## config.mk

```make
export PLATFORM = ihp-sg13g2
export DESIGN_NAME = au_sequencer
export DESIGN_NICKNAME = d
export VERILOG_FILES = /design/src/rtl/au_pkg.sv /design/src/rtl/au_rr_arbiter.sv /design/src/rtl/au_sequencer.sv
export SDC_FILE = /design/constraint.sdc
export NUM_CORES = 1
export LEC_CHECK = 0
export ABC_CLOCK_PERIOD_IN_PS = 3300
export BUFFER_PORTS_ARGS = -buffer_cell sg13g2_buf_2
export CAP_MARGIN = 20
export CORE_MARGIN = 35
export CORE_UTILIZATION = 55
export DETAILED_ROUTE_END_ITERATION = 10
export PLACE_DENSITY = 0.75
export SLEW_MARGIN = 40
export SYNTH_ARGS = -nofsm -noshare
export SYNTH_HDL_FRONTEND = slang
export SYNTH_SLANG_ARGS = --single-unit
```

## constraint.sdc

```tcl
create_clock -name clk -period 3.3 [get_ports clk]
set_clock_uncertainty 0.1 [all_clocks]
set_input_delay 0 -clock clk [delete_from_list [all_inputs] [get_ports clk]]
set_output_delay 0 -clock clk [all_outputs]
set_load 0.01 [all_outputs]
```

## src/rtl/au_pkg.sv

```systemverilog
// Shared types and sizing for the arithmetic-unit sequencer.
// Holds the opcode and FSM state encodings plus the datapath width and iteration count.
package au_pkg;

  localparam int AU_W    = 32;
  localparam int AU_ITER = 32;

  typedef enum logic [1:0] {
    OP_ADD  = 2'b00,
    OP_SUB  = 2'b01,
    OP_MULT = 2'b10,
    OP_DIV  = 2'b11
  } au_op_e;

  typedef enum logic [1:0] {
    ST_IDLE = 2'b00,
    ST_EXEC = 2'b01,
    ST_DONE = 2'b10
  } au_state_e;

endpackage

```

## src/rtl/au_rr_arbiter.sv

```systemverilog
// Two-way round-robin arbiter: grant is combinational and gated by en,
// the last-granted index is remembered so a tie goes to the other requester.
module au_rr_arbiter (
  input  logic       clk,
  input  logic       rst,
  input  logic [1:0] req_valid,
  input  logic       en,
  output logic [1:0] grant
);

  logic last_q, last_d;
  logic [1:0] raw;

  always_comb begin
    raw = req_valid;
    if (req_valid == 2'b11) raw = last_q ? 2'b01 : 2'b10;
    grant  = en ? raw : 2'b00;
    last_d = last_q;
    if (grant != 2'b00) last_d = grant[1];
  end

  always_ff @(posedge clk) begin
    if (rst) last_q <= 1'b1;
    else     last_q <= last_d;
  end

endmodule

```

## src/rtl/au_sequencer.sv

```systemverilog
// Arithmetic-unit sequencer: arbitrates two requesters, runs ADD/SUB in one cycle and
// unsigned MULT/DIV iteratively, then holds the response until the consumer takes it.
//
// state   | meaning
// IDLE    | waiting for a granted request; req_ready follows the arbiter
// EXEC    | operands captured; one cycle for ADD/SUB/short-circuits, 32 for MULT/DIV
// DONE    | response presented and held until rsp_valid & rsp_ready
module au_sequencer
  import au_pkg::*;
(
  input  logic        clk,
  input  logic        rst,
  input  logic [1:0]  req_valid,
  output logic [1:0]  req_ready,
  input  logic [31:0] req_a0,
  input  logic [31:0] req_b0,
  input  logic [31:0] req_a1,
  input  logic [31:0] req_b1,
  input  logic [1:0]  req_op0,
  input  logic [1:0]  req_op1,
  output logic        rsp_valid,
  input  logic        rsp_ready,
  output logic        rsp_id,
  output logic [31:0] s,
  output logic [31:0] hi,
  output logic [31:0] lo,
  output logic        zero,
  output logic        err
);

  localparam logic [4:0] CNT_LAST = 5'(AU_ITER - 1);

  au_state_e       state_q, state_d;
  au_op_e          op_q, op_d;
  logic [4:0]      cnt_q, cnt_d;
  logic [AU_W-1:0] a_q, a_d, b_q, b_d, wh_q, wh_d, wl_q, wl_d;
  logic [AU_W-1:0] s_q, s_d, hi_q, hi_d, lo_q, lo_d;
  logic            id_q, id_d, rsp_valid_q, rsp_valid_d, rsp_id_q, rsp_id_d;
  logic            zero_q, zero_d, err_q, err_d;

  logic [1:0]      grant;
  logic            sel_id;
  logic [AU_W-1:0] sel_a, sel_b, addsub;
  au_op_e          sel_op;
  logic [AU_W:0]   mul_sum, div_shift;
  logic [AU_W-1:0] mul_hi, mul_lo, div_hi, div_lo, div_sub;
  logic            div_ge;

  au_rr_arbiter u_arb (
    .clk       (clk),
    .rst       (rst),
    .req_valid (req_valid),
    .en        ((state_q == ST_IDLE) && !rst),
    .grant     (grant)
  );

  assign req_ready = grant;
  assign sel_id    = grant[1];
  assign sel_a     = sel_id ? req_a1 : req_a0;
  assign sel_b     = sel_id ? req_b1 : req_b0;
  assign sel_op    = sel_id ? au_op_e'(req_op1) : au_op_e'(req_op0);

  // Shift-add step: {wh,wl} shifts right with the carry out of the partial sum.
  assign mul_sum = {1'b0, wh_q} + (wl_q[0] ? {1'b0, a_q} : '0);
  assign mul_hi  = mul_sum[AU_W:1];
  assign mul_lo  = {mul_sum[0], wl_q[AU_W-1:1]};

  // Restoring step: remainder in wh, dividend shifts out of wl as quotient bits shift in.
  assign div_shift = {wh_q, wl_q[AU_W-1]};
  assign div_ge    = div_shift >= {1'b0, b_q};
  assign div_sub   = div_shift[AU_W-1:0] - b_q;
  assign div_hi    = div_ge ? div_sub : div_shift[AU_W-1:0];
  assign div_lo    = {wl_q[AU_W-2:0], div_ge};

  assign addsub = (op_q == OP_SUB) ? (a_q + ~b_q + 32'd1) : (a_q + b_q);

  always_comb begin
    state_d     = state_q;
    op_d        = op_q;
    cnt_d       = cnt_q;
    a_d         = a_q;
    b_d         = b_q;
    wh_d        = wh_q;
    wl_d        = wl_q;
    id_d        = id_q;
    rsp_valid_d = rsp_valid_q;
    rsp_id_d    = rsp_id_q;
    s_d         = s_q;
    hi_d        = hi_q;
    lo_d        = lo_q;
    zero_d      = zero_q;
    err_d       = err_q;
    case (state_q)
      ST_IDLE: begin
        if (grant != 2'b00) begin
          a_d     = sel_a;
          b_d     = sel_b;
          op_d    = sel_op;
          id_d    = sel_id;
          wh_d    = '0;
          wl_d    = (sel_op == OP_DIV) ? sel_a : sel_b;
          cnt_d   = '0;
          state_d = ST_EXEC;
        end
      end
      ST_EXEC: begin
        case (op_q)
          OP_ADD, OP_SUB: begin
            state_d = ST_DONE;
            s_d     = addsub;
            hi_d    = '0;
            lo_d    = '0;
            zero_d  = (addsub == '0);
            err_d   = 1'b0;
          end
          OP_MULT: begin
            if (a_q == '0 || b_q == '0) begin
              state_d = ST_DONE;
              s_d     = '0;
              hi_d    = '0;
              lo_d    = '0;
              zero_d  = 1'b1;
              err_d   = 1'b0;
            end else begin
              wh_d  = mul_hi;
              wl_d  = mul_lo;
              cnt_d = cnt_q + 5'd1;
              if (cnt_q == CNT_LAST) begin
                state_d = ST_DONE;
                s_d     = '0;
                hi_d    = mul_hi;
                lo_d    = mul_lo;
                zero_d  = ({mul_hi, mul_lo} == '0);
                err_d   = 1'b0;
              end
            end
          end
          default: begin
            if (b_q == '0) begin
              state_d = ST_DONE;
              s_d     = '0;
              hi_d    = a_q;
              lo_d    = '1;
              zero_d  = 1'b0;
              err_d   = 1'b1;
            end else begin
              wh_d  = div_hi;
              wl_d  = div_lo;
              cnt_d = cnt_q + 5'd1;
              if (cnt_q == CNT_LAST) begin
                state_d = ST_DONE;
                s_d     = '0;
                hi_d    = div_hi;
                lo_d    = div_lo;
                zero_d  = (div_lo == '0);
                err_d   = 1'b0;
              end
            end
          end
        endcase
        if (state_d == ST_DONE) begin
          rsp_valid_d = 1'b1;
          rsp_id_d    = id_q;
        end
      end
      ST_DONE: begin
        if (rsp_ready) begin
          state_d     = ST_IDLE;
          rsp_valid_d = 1'b0;
        end
      end
      default: state_d = ST_IDLE;
    endcase
  end

  always_ff @(posedge clk) begin
    if (rst) begin
      state_q     <= ST_IDLE;
      op_q        <= OP_ADD;
      cnt_q       <= '0;
      a_q         <= '0;
      b_q         <= '0;
      wh_q        <= '0;
      wl_q        <= '0;
      id_q        <= 1'b0;
      rsp_valid_q <= 1'b0;
      rsp_id_q    <= 1'b0;
      s_q         <= '0;
      hi_q        <= '0;
      lo_q        <= '0;
      zero_q      <= 1'b0;
      err_q       <= 1'b0;
    end else begin
      state_q     <= state_d;
      op_q        <= op_d;
      cnt_q       <= cnt_d;
      a_q         <= a_d;
      b_q         <= b_d;
      wh_q        <= wh_d;
      wl_q        <= wl_d;
      id_q        <= id_d;
      rsp_valid_q <= rsp_valid_d;
      rsp_id_q    <= rsp_id_d;
      s_q         <= s_d;
      hi_q        <= hi_d;
      lo_q        <= lo_d;
      zero_q      <= zero_d;
      err_q       <= err_d;
    end
  end

  assign rsp_valid = rsp_valid_q;
  assign rsp_id    = rsp_id_q;
  assign s         = s_q;
  assign hi        = hi_q;
  assign lo        = lo_q;
  assign zero      = zero_q;
  assign err       = err_q;

endmodule
```

# After elaboration in Yosys (flattened, before gate mapping)
# Index checks and enable logic that the tools add are counted.
[word_totals]
reg_bits = 239
latch_bits = 0
ram_bits = 0
mem_bits_ro = 0
inputBits = 137
output_inout_bits = 102
elab_cells = 119
memories = 0
[classes]
n_addsub = 6
mul = 0
n_div = 0
order_cmp = 1
n_eq_ne = 15
shifts = 0
n_mux = 59
bitwise_logic = 1
reduce_logical = 21
[op_table]
columns = ["operator", "count"]
rows = [
  ["$mux 32", 23],
  ["$pmux 32 s2", 7],
  ["$logic_not 32->1", 4],
  ["$add 32x32->32", 2],
  ["$logic_not 64->1", 1],
  ["$add 32x32->33", 1],
  ["$ge 33x32->1", 1],
  ["$add 32x1->32 const B", 1],
  ["$not 32->32", 1],
  ["$sub 32x32->32", 1],
  ["$mux 2", 10],
  ["$pmux 5 s2", 2],
  ["$mux 5", 3],
  ["$eq 2x2->1 const B", 5],
  ["$mux 1", 9],
  ["$ne 3x3->1 const B", 3],
  ["$ne 2x2->1 const B", 3],
  ["$pmux 1 s2", 3],
  ["$pmux 2 s3", 1],
  ["$reduce_and 2->1", 3],
  ["$reduce_and 3->1", 2],
  ["$reduce_bool 2->1", 3],
  ["$add 5x1->5 const B", 1],
  ["$eq 5x5->1 const B", 1],
  ["10 further kinds", 12],
]

# Longest topological paths before layout
# Gate-level depths: netlist of the first run.
[depth]
depth_word = 8
depth_mapped = 27
ltp_nobuf = 17

# Hierarchy
# A second synthesis of the first run with hierarchy kept.
[unflattened]
cells_unflattened = 3021
area_unflattened_um2 = 39067.7
[by_module_without_submodules]
columns = ["mod", "instances", "cells_per_inst", "area_per_inst_um2", "seq_area_each_um2"]
rows = [
  ["au_sequencer", 1, 3011, 38938.9, 11659.3],
  ["au_rr_arbiter", 1, 10, 128.8, 49.0],
]

# Worst setup path after synthesis of the first run
# OpenSTA, ideal clock, no wires.
[synth_timing]
path_type = "flip-flop to flip-flop"
from = "register wl_q[31]"
to = "register hi_q[10], in the netlist hi[10]"
setup_time_ns = 0.124
arrival_time_ns = 2.778
t_required_ns = 3.076
slack_ns = 0.298
stages_incl_launch_ff = 28
path_buffers = 10
synth_period_minus_slack_ns = 3.002
cell_sequence = "dfrbpq_1 -> buf_8 -> nand2b_2 -> buf_8 -> nor2_2 -> a221oi_1 -> buf_4 -> o21ai_1 -> or2_1 -> buf_8 -> nand3_1 -> a221oi_1 -> o21ai_1 -> buf_4 -> and3_2 -> buf_8 -> nor3_2 -> or3_1 -> buf_8 -> o21ai_1 -> nand3_1 -> buf_8 -> buf_16 -> buf_8 -> a221oi_1 -> xor2_1 -> nand2_1 -> a21oi_1"
[synth_via]
elab_chain_cells = 5
word_cells_on_any_way = 6
classes_between = "1 x add/sub; 1 x order compare; 4 x mux"
[synth_lines]
columns = ["element", "line", "rtl"]
rows = [
  ["start, declared", "au_sequencer.sv:36", "logic [AU_W-1:0] a_q, a_d, b_q, b_d, wh_q, wh_d, wl_q, wl_d;"],
  ["start signal, assigned", "au_sequencer.sv:200", "wl_q <= wl_d;"],
  ["$sub 32x32->32 / $ge 33x32->1 (equally long branches)", "au_sequencer.sv:71, au_sequencer.sv:70", ""],
  ["$mux 32 (*)", "au_sequencer.sv:72", "assign div_hi = div_ge ? div_sub : div_shift[AU_W-1:0];"],
  ["$mux 32 (*)", "au_sequencer.sv:150", "if (cnt_q == CNT_LAST) begin"],
  ["$mux 32 (*)", "au_sequencer.sv:139", "if (b_q == '0) begin"],
  ["$pmux 32 s2 (*)", "au_sequencer.sv:107", "case (op_q)"],
  ["end signal, assigned", "au_sequencer.sv:205", "hi_q <= hi_d;"],
  ["end, declared", "au_sequencer.sv:37", "logic [AU_W-1:0] s_q, s_d, hi_q, hi_d, lo_q, lo_d;"],
]
# Mark *: on every way between the ends. The rest lies on a longest branch, timed or not. The select of a mux whose other input is x is not followed.
# A chain may end at the register's enable or synchronous reset.

# Worst setup path after layout of the first run
[layout_timing]
from = "register a_q[11]"
to = "register zero_q, in the netlist zero"
[layout_via]
elab_chain_cells = 6
word_cells_on_any_way = 15
classes_between = "4 x add/sub; 1 x eq/ne; 5 x mux; 5 x reduce/logical"
[layout_lines]
columns = ["element", "line", "rtl"]
rows = [
  ["start, declared", "au_sequencer.sv:36", ""],
  ["start signal, assigned", "au_sequencer.sv:181", "a_q <= '0;"],
  ["start signal, assigned", "au_sequencer.sv:197", "a_q <= a_d;"],
  ["branches (longest 6 deep; another with $add 32x32->32)", "n/a", ""],
  ["end signal, assigned", "au_sequencer.sv:207", "zero_q <= zero_d;"],
  ["end, declared", "au_sequencer.sv:39", "logic zero_q, zero_d, err_q, err_d;"],
]
# Parallel ways; which one is timed is not known. The select of a mux whose other input is x is not followed.

==> metrics, run 1 <==
DRT Wirelength=about 130,000 µm; Ports=about 240; area fraction of the dominant cell type after synthesis=0.295; Total Routing Usage GR=0.138; Inserted Diodes=0; Crit path arrival time=3.55 ns; most instantiated cells after synthesis=nand2_1, nor2_1, a21oi_1, buf_1, o21ai_1; worst-case clock buffer depth=3; core footprint=between 0.07 and 0.08 mm²; max-fanout violation count=0; initial core utilization=0.559; Net count, final=between 4k and 5k; area leader, netlist=dfrbpq_1; Worst EP required=3.41 ns; Tap Cells=0; Synth Cell Area=0.0397 mm²; top cells by area, synth=dfrbpq_1, a21oi_1, nand2_1; CTS tree=built; Tcrit/Tclk final=1.04; Die Width=339 µm; Max FO, Critical Path=5; clk sink count=239; Cell Rows=70; vias in the first global route=~25k; Clk pwr share=0.277; top-count cell post-synth=nand2_1; Hold WS=about 0.071 ns; Slew @ Worst Pin=~0.57 ns; PD cells=roughly 190 mW/mm²; via count=~27k; endpoint type of the worst setup path=register; Clock Latency Late Sink=between 0.3 and 0.4 ns; Worst Hold Class=primary input to register; pin count of the biggest net entering global routing=9; fmax=between 0.2 and 0.3 GHz; htree depth=3; Remaining Overflow, GRT=0; sequential fraction of the synthesis area=0.295; worst hold stages=6; RePlAce Congestion=between 0.6 and 0.7; Avg WL per Cell=roughly 32 µm; WL Metal2=57,100 µm; area grow syn2layout=23.4%; reg2reg start=a_q[11]; DP HPWL=around 100,000 µm; register bit total from synthesis=between 200 and 250; relative slew slack=0.771; Total Power=about 9.2 mW; TritonRoute pass-1 iters=6; cts bufs inserted=39; # Max-Cap Violations=0; setup ws final=-0.141 ns; Reg2Reg Depth=21; combinational fraction of design power=0.257; first-pass GRT wire length=roughly 190,000 µm; Metal4 wire len=15,800 µm; Ys Warns=1; Slew Viols, Final=0; clk root buf=buf_8; Filler cells=roughly 3.6k; Die ar.=~0.11 mm²; Final Critical Period=3.44 ns; worst min-delay path endpoint=wl_q[27]; layout cell share with drive strength beyond 1=0.111; nature of the critical path startpoint=register; flop2flop setup slack=-0.14 ns; internal power=between 6 and 7 mW; outcome=finished with violations; worst vdd ir=around 7300 µV; ys flop type=dfrbpq_1; Antenna Violating Nets Remaining=0; Mapped Avg Cell Area=~12 µm²; Mapped Cells=between 3k and 4k; die height=approximately 340 µm; number of remaining DRC errors=0; Worst Setup Path Type=register to register; post-synthesis cell type count=39; Hold Vio Cnt, Final=0; R2R Path End=zero; leak pwr=1650 nW; unrepaired setup endpoints after global routing=true; Worst-path clk slew=roughly 0.030 ns; initial antenna violation count=0; Switching Share=0.266; vias per cell=6.76; IO buf count=between 200 and 250; # setup viols final=1; Metal3 WL post-DR=between 50,000 and 60,000 µm; Switch Pwr=approximately 2.4 mW; hold wc startpoint=req_a0[27]; post-layout util=0.689; sequential share of power=0.466; failing checks=negative setup slack; Iter 0 DRT Violations=around 3.0k
## registers in the layout (all words and copies together), names as in the netlist, 5 cells and up
register	count
s	32
a_q	32
wl_q	32
hi	32
cnt_q	5
lo	32
b_q	32
wh_q	32
## cell type report
cell class	instances	area, µm²	area share
sequential	239	11700	0.240
timing repair buffer	960	9000	0.184
clock buffer	41	1660	0.0340
tie	239	1730	0.0355
clock inverter	1	5.44	0.000111
multi-input combinational	2421	24200	0.495
inverter	101	557	0.0114
## worst max path at each step
stage,slack (ns),from,cells after the start,to
after floorplan,0.30,wl_q[31],27,hi[10]
after global placement,-0.27,a_q[10],20,zero
after detailed placement,-0.36,a_q[10],20,zero
after CTS,0.0005,b_q[0],21,zero
after global routing,-0.28,b_q[11],22,zero
final,-0.14,a_q[11],21,zero
## power groups by stage
stage | registers, mW | logic (mW) | clock network [mW]
final | 4.29 | 2.36 | 2.55
after global routing | 4.30 | 2.54 | 2.65
after CTS | 4.28 | 2.25 | 2.54
after detailed placement | 4.31 | 2.02 | 0
after global placement | 4.31 | 1.98 | 0
after floorplan | 4.24 | 1.36 | 0
## kinds of logic after synthesis
group,after synthesis,synth area share
flip-flops,239,0.295
XOR/XNOR,167,0.0611
multiplexers,40,0.0354
buffers and inverters,520,0.101
AO/OA/AOI/OAI,884,0.228
AND/OR/NAND/NOR,1330,0.279
other,1,0.000183
## routing by layer
layer	track usage	vias to the layer above	share of wire
Metal2	0.331	12374	0.45
Metal4	0.0229	80	0.12
Metal5	0	-	0.0041
Metal3	0.213	2054	0.42
Metal1	-	12564	-
## timing repair
item / 4_1_cts / 5_1_grt
setup buffers: 32 / 29
endpoints found under the hold margin: 79 / 0
gates resized for setup: 41 / 54
pin swaps: 37 / 56
hold buffers: 135 / 0
endpoints found under the setup margin: 1 / 71
## worst max-delay path, cell delays in order, from the launching register on
cell	delay, ns
dfrbpq_2	0.23
buf_1	0.10
a22oi_1	0.14
or3_1	0.15
nand4_1	0.13
buf_2	0.13
nor4_2	0.25
nor4_2	0.13
nor3_2	0.12
buf_8	0.12
a21oi_2	0.08
o21ai_1	0.12
o21ai_1	0.11
a221oi_1	0.18
xnor2_1	0.19
nor2_1	0.11
nand4_1	0.32
buf_4	0.17
nor4_2	0.09
nand4_1	0.20
o21ai_1	0.08
or2_1	0.09
## placed cells by master, fill, tap and decap left out, types with 6 or more instances in the layout
| cell | count |
|---|---|
| tiehi | 239 |
| nor2_2 | 6 |
| a21oi_2 | 16 |
| a221oi_1 | 132 |
| nand3b_1 | 8 |
| dfrbpq_1 | 228 |
| a21oi_1 | 369 |
| buf_4 | 13 |
| buf_16 | 32 |
| mux2_1 | 6 |
| nor3_1 | 90 |
| or4_1 | 9 |
| and2_1 | 42 |
| nor4_1 | 46 |
| dfrbpq_2 | 11 |
| or3_1 | 12 |
| nor4_2 | 17 |
| nand4_1 | 30 |
| nand3_1 | 75 |
| nand2_1 | 404 |
| mux4_1 | 34 |
| nor3_2 | 10 |
| xnor2_1 | 105 |
| buf_1 | 500 |
| and3_1 | 14 |
| dlygate4sd3_1 | 135 |
| nand2b_1 | 53 |
| nor2b_1 | 50 |
| buf_8 | 19 |
| nor2_1 | 381 |
| or2_1 | 68 |
| xor2_1 | 62 |
| a22oi_1 | 86 |
| o21ai_1 | 251 |
| buf_2 | 302 |
| inv_1 | 100 |
| a21o_1 | 27 |
## metrics by stage
stage                     TNS [ns]  cells  cell area, µm²  worst slack (ns)
final                       -0.141   4002           48900            -0.141
after global routing         -1.25   4002           48900            -0.285
after CTS                        0   3974           48500          0.000459
after detailed placement    -0.362   3765           44100            -0.362
after global placement      -0.270   3765           44100            -0.270
after floorplan                  0   3419           41400             0.298
No activity file was read; power rests on OpenSTA's default activity.
==> run 2, diff against run 1 <==
--- a/config.mk
+++ b/config.mk
@@ -11,7 +11,7 @@
 export CORE_MARGIN = 35
 export CORE_UTILIZATION = 55
 export DETAILED_ROUTE_END_ITERATION = 10
-export PLACE_DENSITY = 0.75
+export PLACE_DENSITY = 0.81
 export SLEW_MARGIN = 40
 export SYNTH_ARGS = -nofsm -noshare
 export SYNTH_HDL_FRONTEND = slang
==> run 2 against run 1 <==
The flow still finishes with violations (negative setup slack). Maximum frequency shrank 0.64%. Total power grew 1.6%. Sequential power is essentially flat. Highest routed layer unchanged. Critical path depth grew 8. Critical endpoint unchanged. Worst setup slack lost 0.022 ns. Clock-buffer cell count is the same. Final area grew 1.7%. Combinational power grew 6%. Routed wire length grew 2.5%.
==> metrics, run 2 (synthesis gave the netlist of run 1 again) <==
outcome=finished with violations; failing checks=negative setup slack; clk root buf=buf_8; number of remaining DRC errors=0; PD cells=~190 mW/mm²; via count=between 20k and 30k; cts bufs inserted=39; layout cell share with drive strength beyond 1=0.118; IO buf count=about 240; Worst Setup Path Type=register to register; WL Metal2=around 58,000 µm; worst min-delay path endpoint=wl_q[6]; final cell count without fillers=4,088; sequential share of power=0.459; first-pass GRT wire length=190,000 µm; reg2reg start=b_q[1]; Crit path max-delay family=buffers and inverters; Slew @ Worst Pin=~0.5 ns; clk sink count=approximately 240; Metal4 wire len=between 15,000 and 20,000 µm; most frequent cells in the layout=buf_1, nand2_1, nor2_1, a21oi_1, buf_2; initial core utilization=0.559; nature of the critical path startpoint=register; Iter 0 DRT Violations=2,952; Tcrit/Tclk final=1.05; post-route cell area=~0.05 mm²; Tap Cells=0; worst hold stages=6; # Max-Cap Violations=0; Reg2Reg Depth=29; Worst EP required=about 3.4 ns; htree depth=3; worst vdd ir=between 8000 and 9000 µV; Ports=approximately 240; pin count of the biggest net entering global routing=9; Antenna Violating Nets Remaining=0; most common cell type on the critical path=buf_1; hold wc startpoint=req_a0[6]; crit path max-delay cell type=nand4_1; DRT Wirelength=about 130,000 µm; Worst-path clk slew=roughly 0.03 ns; Switching Share=0.270; R2R Path End=zero; endpoint type of the worst setup path=register; Crit path arrival time=approximately 3.6 ns; Total Routing Usage GR=0.140; vias in the first global route=25.8k; Worst Hold Class=primary input to register; die height=approximately 340 µm; Metal3 WL post-DR=53,400 µm; CP bufs+invs=12; internal power=approximately 6.8 mW; core footprint=between 0.07 and 0.08 mm²; setup ws final=-0.163 ns; dpl cell area=approximately 0.044 mm²; Cell Rows=70; unrepaired setup endpoints after global routing=true; Switch Pwr=around 2.5 mW; vias per cell=a little under 7; Placed Cells=roughly 3.8k; commonest non-fill, non-tap cell in the layout=buf_1; combinational fraction of design power=0.269; max-fanout violation count=0; TritonRoute pass-1 iters=5; leak pwr=1650 nW; Clock Latency Late Sink=about 0.32 ns; RePlAce Congestion=just under 0.6; pre-CTS setup slack=-0.687 ns; flop2flop setup slack=-0.16 ns; Max FO, Critical Path=3; Clk pwr share=0.273; Remaining Overflow, GRT=0; Die Width=~340 µm; Avg WL per Cell=between 30 and 40 µm; Worst path max stage delay=roughly 0.3 ns; area grow syn2layout=25.5%; initial antenna violation count=0; Net count, final=around 4.2k; fmax=0.289 GHz; Hold WS=0.0631 ns; Hold Vio Cnt, Final=0; Die ar.=roughly 0.11 mm²; # setup viols final=1; relative slew slack=0.800; Inserted Diodes=0; Final Critical Period=about 3.5 ns; CTS tree=built; worst-case clock buffer depth=3; DP HPWL=101,000 µm; Slew Viols, Final=0
## run 2: routing by layer
layer	track usage	share of wire
Metal2	0.334	0.44
Metal3	0.207	0.41
Metal4	0.0329	0.15
Metal5	0	0.0043
## run 2: final cells by class
class,instances,area (µm²)
multi-input cells,2421,24400
fillers,3417,21200
flip-flops and latches,239,11700
repair buffers,1046,9700
tie cells,239,1730
clock buffers,41,1660
inverters,101,552
clock inverters,1,5.44
## run 2: repair_timing
item	in CTS	in global routing
pin swaps	48	85
gates resized for setup	54	90
hold buffers	137	0
endpoints found under the hold margin	72	0
endpoints found under the setup margin	2	100
setup buffers	64	50
## run 2: worst register-to-register path, delay by kind of cell, from the launching register on
| family | cells | stage delay (ns) |
|---|---|---|
| flip-flops | 1 | 0.19 |
| AO/OA/AOI/OAI | 8 | 0.88 |
| AND/OR/NAND/NOR | 9 | 1.05 |
| buffers and inverters | 12 | 1.12 |
## run 2: power groups by stage
| stage | clock [mW] | combinational (mW) | sequential [mW] |
|---|---|---|---|
| 2_1_floorplan | 0 | 1.36 | 4.24 |
| 3_3_place_gp | 0 | 2.00 | 4.30 |
| 3_5_place_dp | 0 | 2.06 | 4.31 |
| 4_1_cts | 2.53 | 2.32 | 4.28 |
| 5_1_grt | 2.64 | 2.69 | 4.30 |
| 6_report | 2.55 | 2.51 | 4.29 |
## run 2: through the flow
step | TNS, ns | power (mW) | util
floorplan | 0 | 5.61 | -
global placement | -0.649 | 6.30 | 0.625
detailed placement | -0.687 | 6.37 | 0.625
CTS | -0.0128 | 9.13 | 0.690
global route | -4.03 | 9.63 | 0.701
finish | -0.163 | 9.34 | 0.701
## run 2: worst max-delay path by stage
stage / from / to / slack [ns] / cells after the start
5_1_grt: b_q[1] / zero / -0.26 / 25
3_5_place_dp: b_q[0] / zero / -0.69 / 20
2_1_floorplan: wl_q[31] / hi[10] / 0.30 / 27
3_3_place_gp: b_q[0] / zero / -0.65 / 20
4_1_cts: b_q[0] / zero / -0.01 / 22
6_report: b_q[1] / zero / -0.16 / 29
==> run 3, diff against run 2 <==
--- a/config.mk
+++ b/config.mk
@@ -5,7 +5,7 @@
 export SDC_FILE = /design/constraint.sdc
 export NUM_CORES = 1
 export LEC_CHECK = 0
-export ABC_CLOCK_PERIOD_IN_PS = 3300
+export ABC_CLOCK_PERIOD_IN_PS = 4100
 export BUFFER_PORTS_ARGS = -buffer_cell sg13g2_buf_2
 export CAP_MARGIN = 20
 export CORE_MARGIN = 35
==> constraint.sdc (replaced) <==
create_clock -name clk -period 4.1 [get_ports clk]
set_clock_uncertainty 0.1 [all_clocks]
set_input_delay 0 -clock clk [delete_from_list [all_inputs] [get_ports clk]]
set_output_delay 0 -clock clk [all_outputs]
set_load 0.02 [all_outputs]
==> run 3 against run 2 <==
The flow now finishes without violations. Sequential power decreased by 19%. Die area stayed put. First-iteration DRC count grew 1.2%. Total power shrank 22%.
==> metrics, run 3 (synthesis gave the netlist of run 1 again) <==
worst vdd ir=between 6000 and 7000 µV; Placed Cells=~3.6k; Worst path max stage delay=~0.3 ns; leak pwr=approximately 1800 nW; worst min-delay path endpoint=wl_q[7]; pre-CTS setup slack=roughly 0.15 ns; post-layout util=0.657; worst-case clock buffer depth=3; hold wc startpoint=req_a0[7]; # setup viols final=0; relative slew slack=0.756; clk sink count=between 200 and 250; PD cells=around 160 mW/mm²; Reg2Reg Depth=18; IO buf count=~240; Hold Vio Cnt, Final=0; fmax=~0.26 GHz; clk root buf=buf_8; Cell Rows=70; via count=26.5k; RePlAce Congestion=roughly 0.59; Net count, final=~3.9k; reg2reg start=b_q[1]; dpl cell area=roughly 0.043 mm²; post-route cell area=roughly 0.047 mm²; flop2flop setup slack=around 0.18 ns; crit path max-delay cell type=nor4_1; DRT Wirelength=124,000 µm; Tap Cells=0; TritonRoute pass-1 iters=6; DP HPWL=approximately 98,000 µm; vias per cell=7.02; CP cell instances=buf_1, nor2b_1, a221oi_1, o21ai_1, nand3_1, a21o_1, o21ai_1, o21ai_1, a221oi_1, nor2_1, o21ai_1, xnor2_1, nor4_1, nand4_1, nor4_1, nand4_1, o21ai_1, or2_1; max-fanout violation count=0; number of remaining DRC errors=0; nature of the critical path startpoint=register; Inserted Diodes=0; CP bufs+invs=1; Final Critical Period=~3.9 ns; Total Power=7.26 mW; most common cell type on the critical path=o21ai_1; Remaining Overflow, GRT=0; Die ar.=~0.11 mm²; Slew Viols, Final=0; Worst-path clk slew=around 0.030 ns; Die Width=339 µm; pin count of the biggest net entering global routing=9; Antenna Violating Nets Remaining=0; core footprint=slightly above 0.07 mm²; Ports=~240; Worst Hold Class=primary input to register; Max FO, Critical Path=8; R2R Path End=zero; die height=approximately 340 µm; area grow syn2layout=17.7%; Worst Setup Path Type=register to register; setup ws final=~0.18 ns; Avg WL per Cell=32.8 µm; commonest non-fill, non-tap cell in the layout=nand2_1; initial antenna violation count=0; CTS tree=built; cts bufs inserted=39; TNS Setup=0 ns; Slew @ Worst Pin=~0.61 ns; Crit path arrival time=around 4 ns; layout cell share with drive strength beyond 1=0.0816; worst hold stages=6; # Max-Cap Violations=0; Hold WS=0.0591 ns; outcome=finished clean; Tcrit/Tclk final=0.955; final cell count without fillers=between 3k and 4k; Crit path max-delay family=simple AND/OR/NAND/NOR gates; initial core utilization=0.559; first-pass GRT wire length=roughly 180,000 µm; Clock Latency Late Sink=between 0.3 and 0.4 ns; Total Routing Usage GR=0.134; htree depth=3; most frequent cells in the layout=nand2_1, nor2_1, a21oi_1, buf_1, o21ai_1; Worst EP required=~4.2 ns; vias in the first global route=24.4k; endpoint type of the worst setup path=register; Iter 0 DRT Violations=around 3.0k
==> run 3: tightest hold or removal path, cell delays in order <==
cell,delay (ns)
buf_2,0.06
mux4_1,0.19
a21oi_1,0.08
nor2_1,0.04
a21oi_1,0.04
nor2_1,0.03
==> run 3: worst max path at each step <==
stage | cells past startpoint | slack (ns) | endpoint | startpoint
final | 18 | 0.18 | zero | b_q[1]
after floorplan | 27 | 1.10 | hi[10] | wl_q[31]
after detailed placement | 18 | 0.15 | zero | b_q[1]
after global placement | 19 | 0.27 | zero | a_q[1]
after global routing | 18 | -0.009 | zero | b_q[1]
after CTS | 19 | 0.13 | zero | a_q[1]
==> run 3: metal layers <==
metal	up-vias	wire, µm	GRT usage
Metal4	122	16800	0.0236
Metal2	12104	54600	0.325
Metal3	2186	51300	0.201
Metal1	12101	-	-
Metal5	-	902	0.000675
==> run 3: final cells by class <==
type / count / area (µm²)
Clock inverter: 1 / 5.44
Sequential cell: 239 / 11700
Inverter: 101 / 552
Multi-Input combinational cell: 2421 / 24000
Timing Repair Buffer: 733 / 7070
Fill cell: 3581 / 24300
Tie cell: 239 / 1730
Clock buffer: 41 / 1660
==> run 3: power by group <==
group          internal (mW)  switching (mW)
Combinational          0.674            1.06
Clock                   1.29           0.764
Sequential              3.35           0.116
Total                   5.32            1.94
==> run 3: repair_timing <==
action / 4_1_cts / 5_1_grt
endpoints found under the setup margin: 0 / 19
hold buffers: 142 / 0
resized for setup: 0 / 2
hold endpoints to repair: 71 / 0
setup buffers: 0 / 4
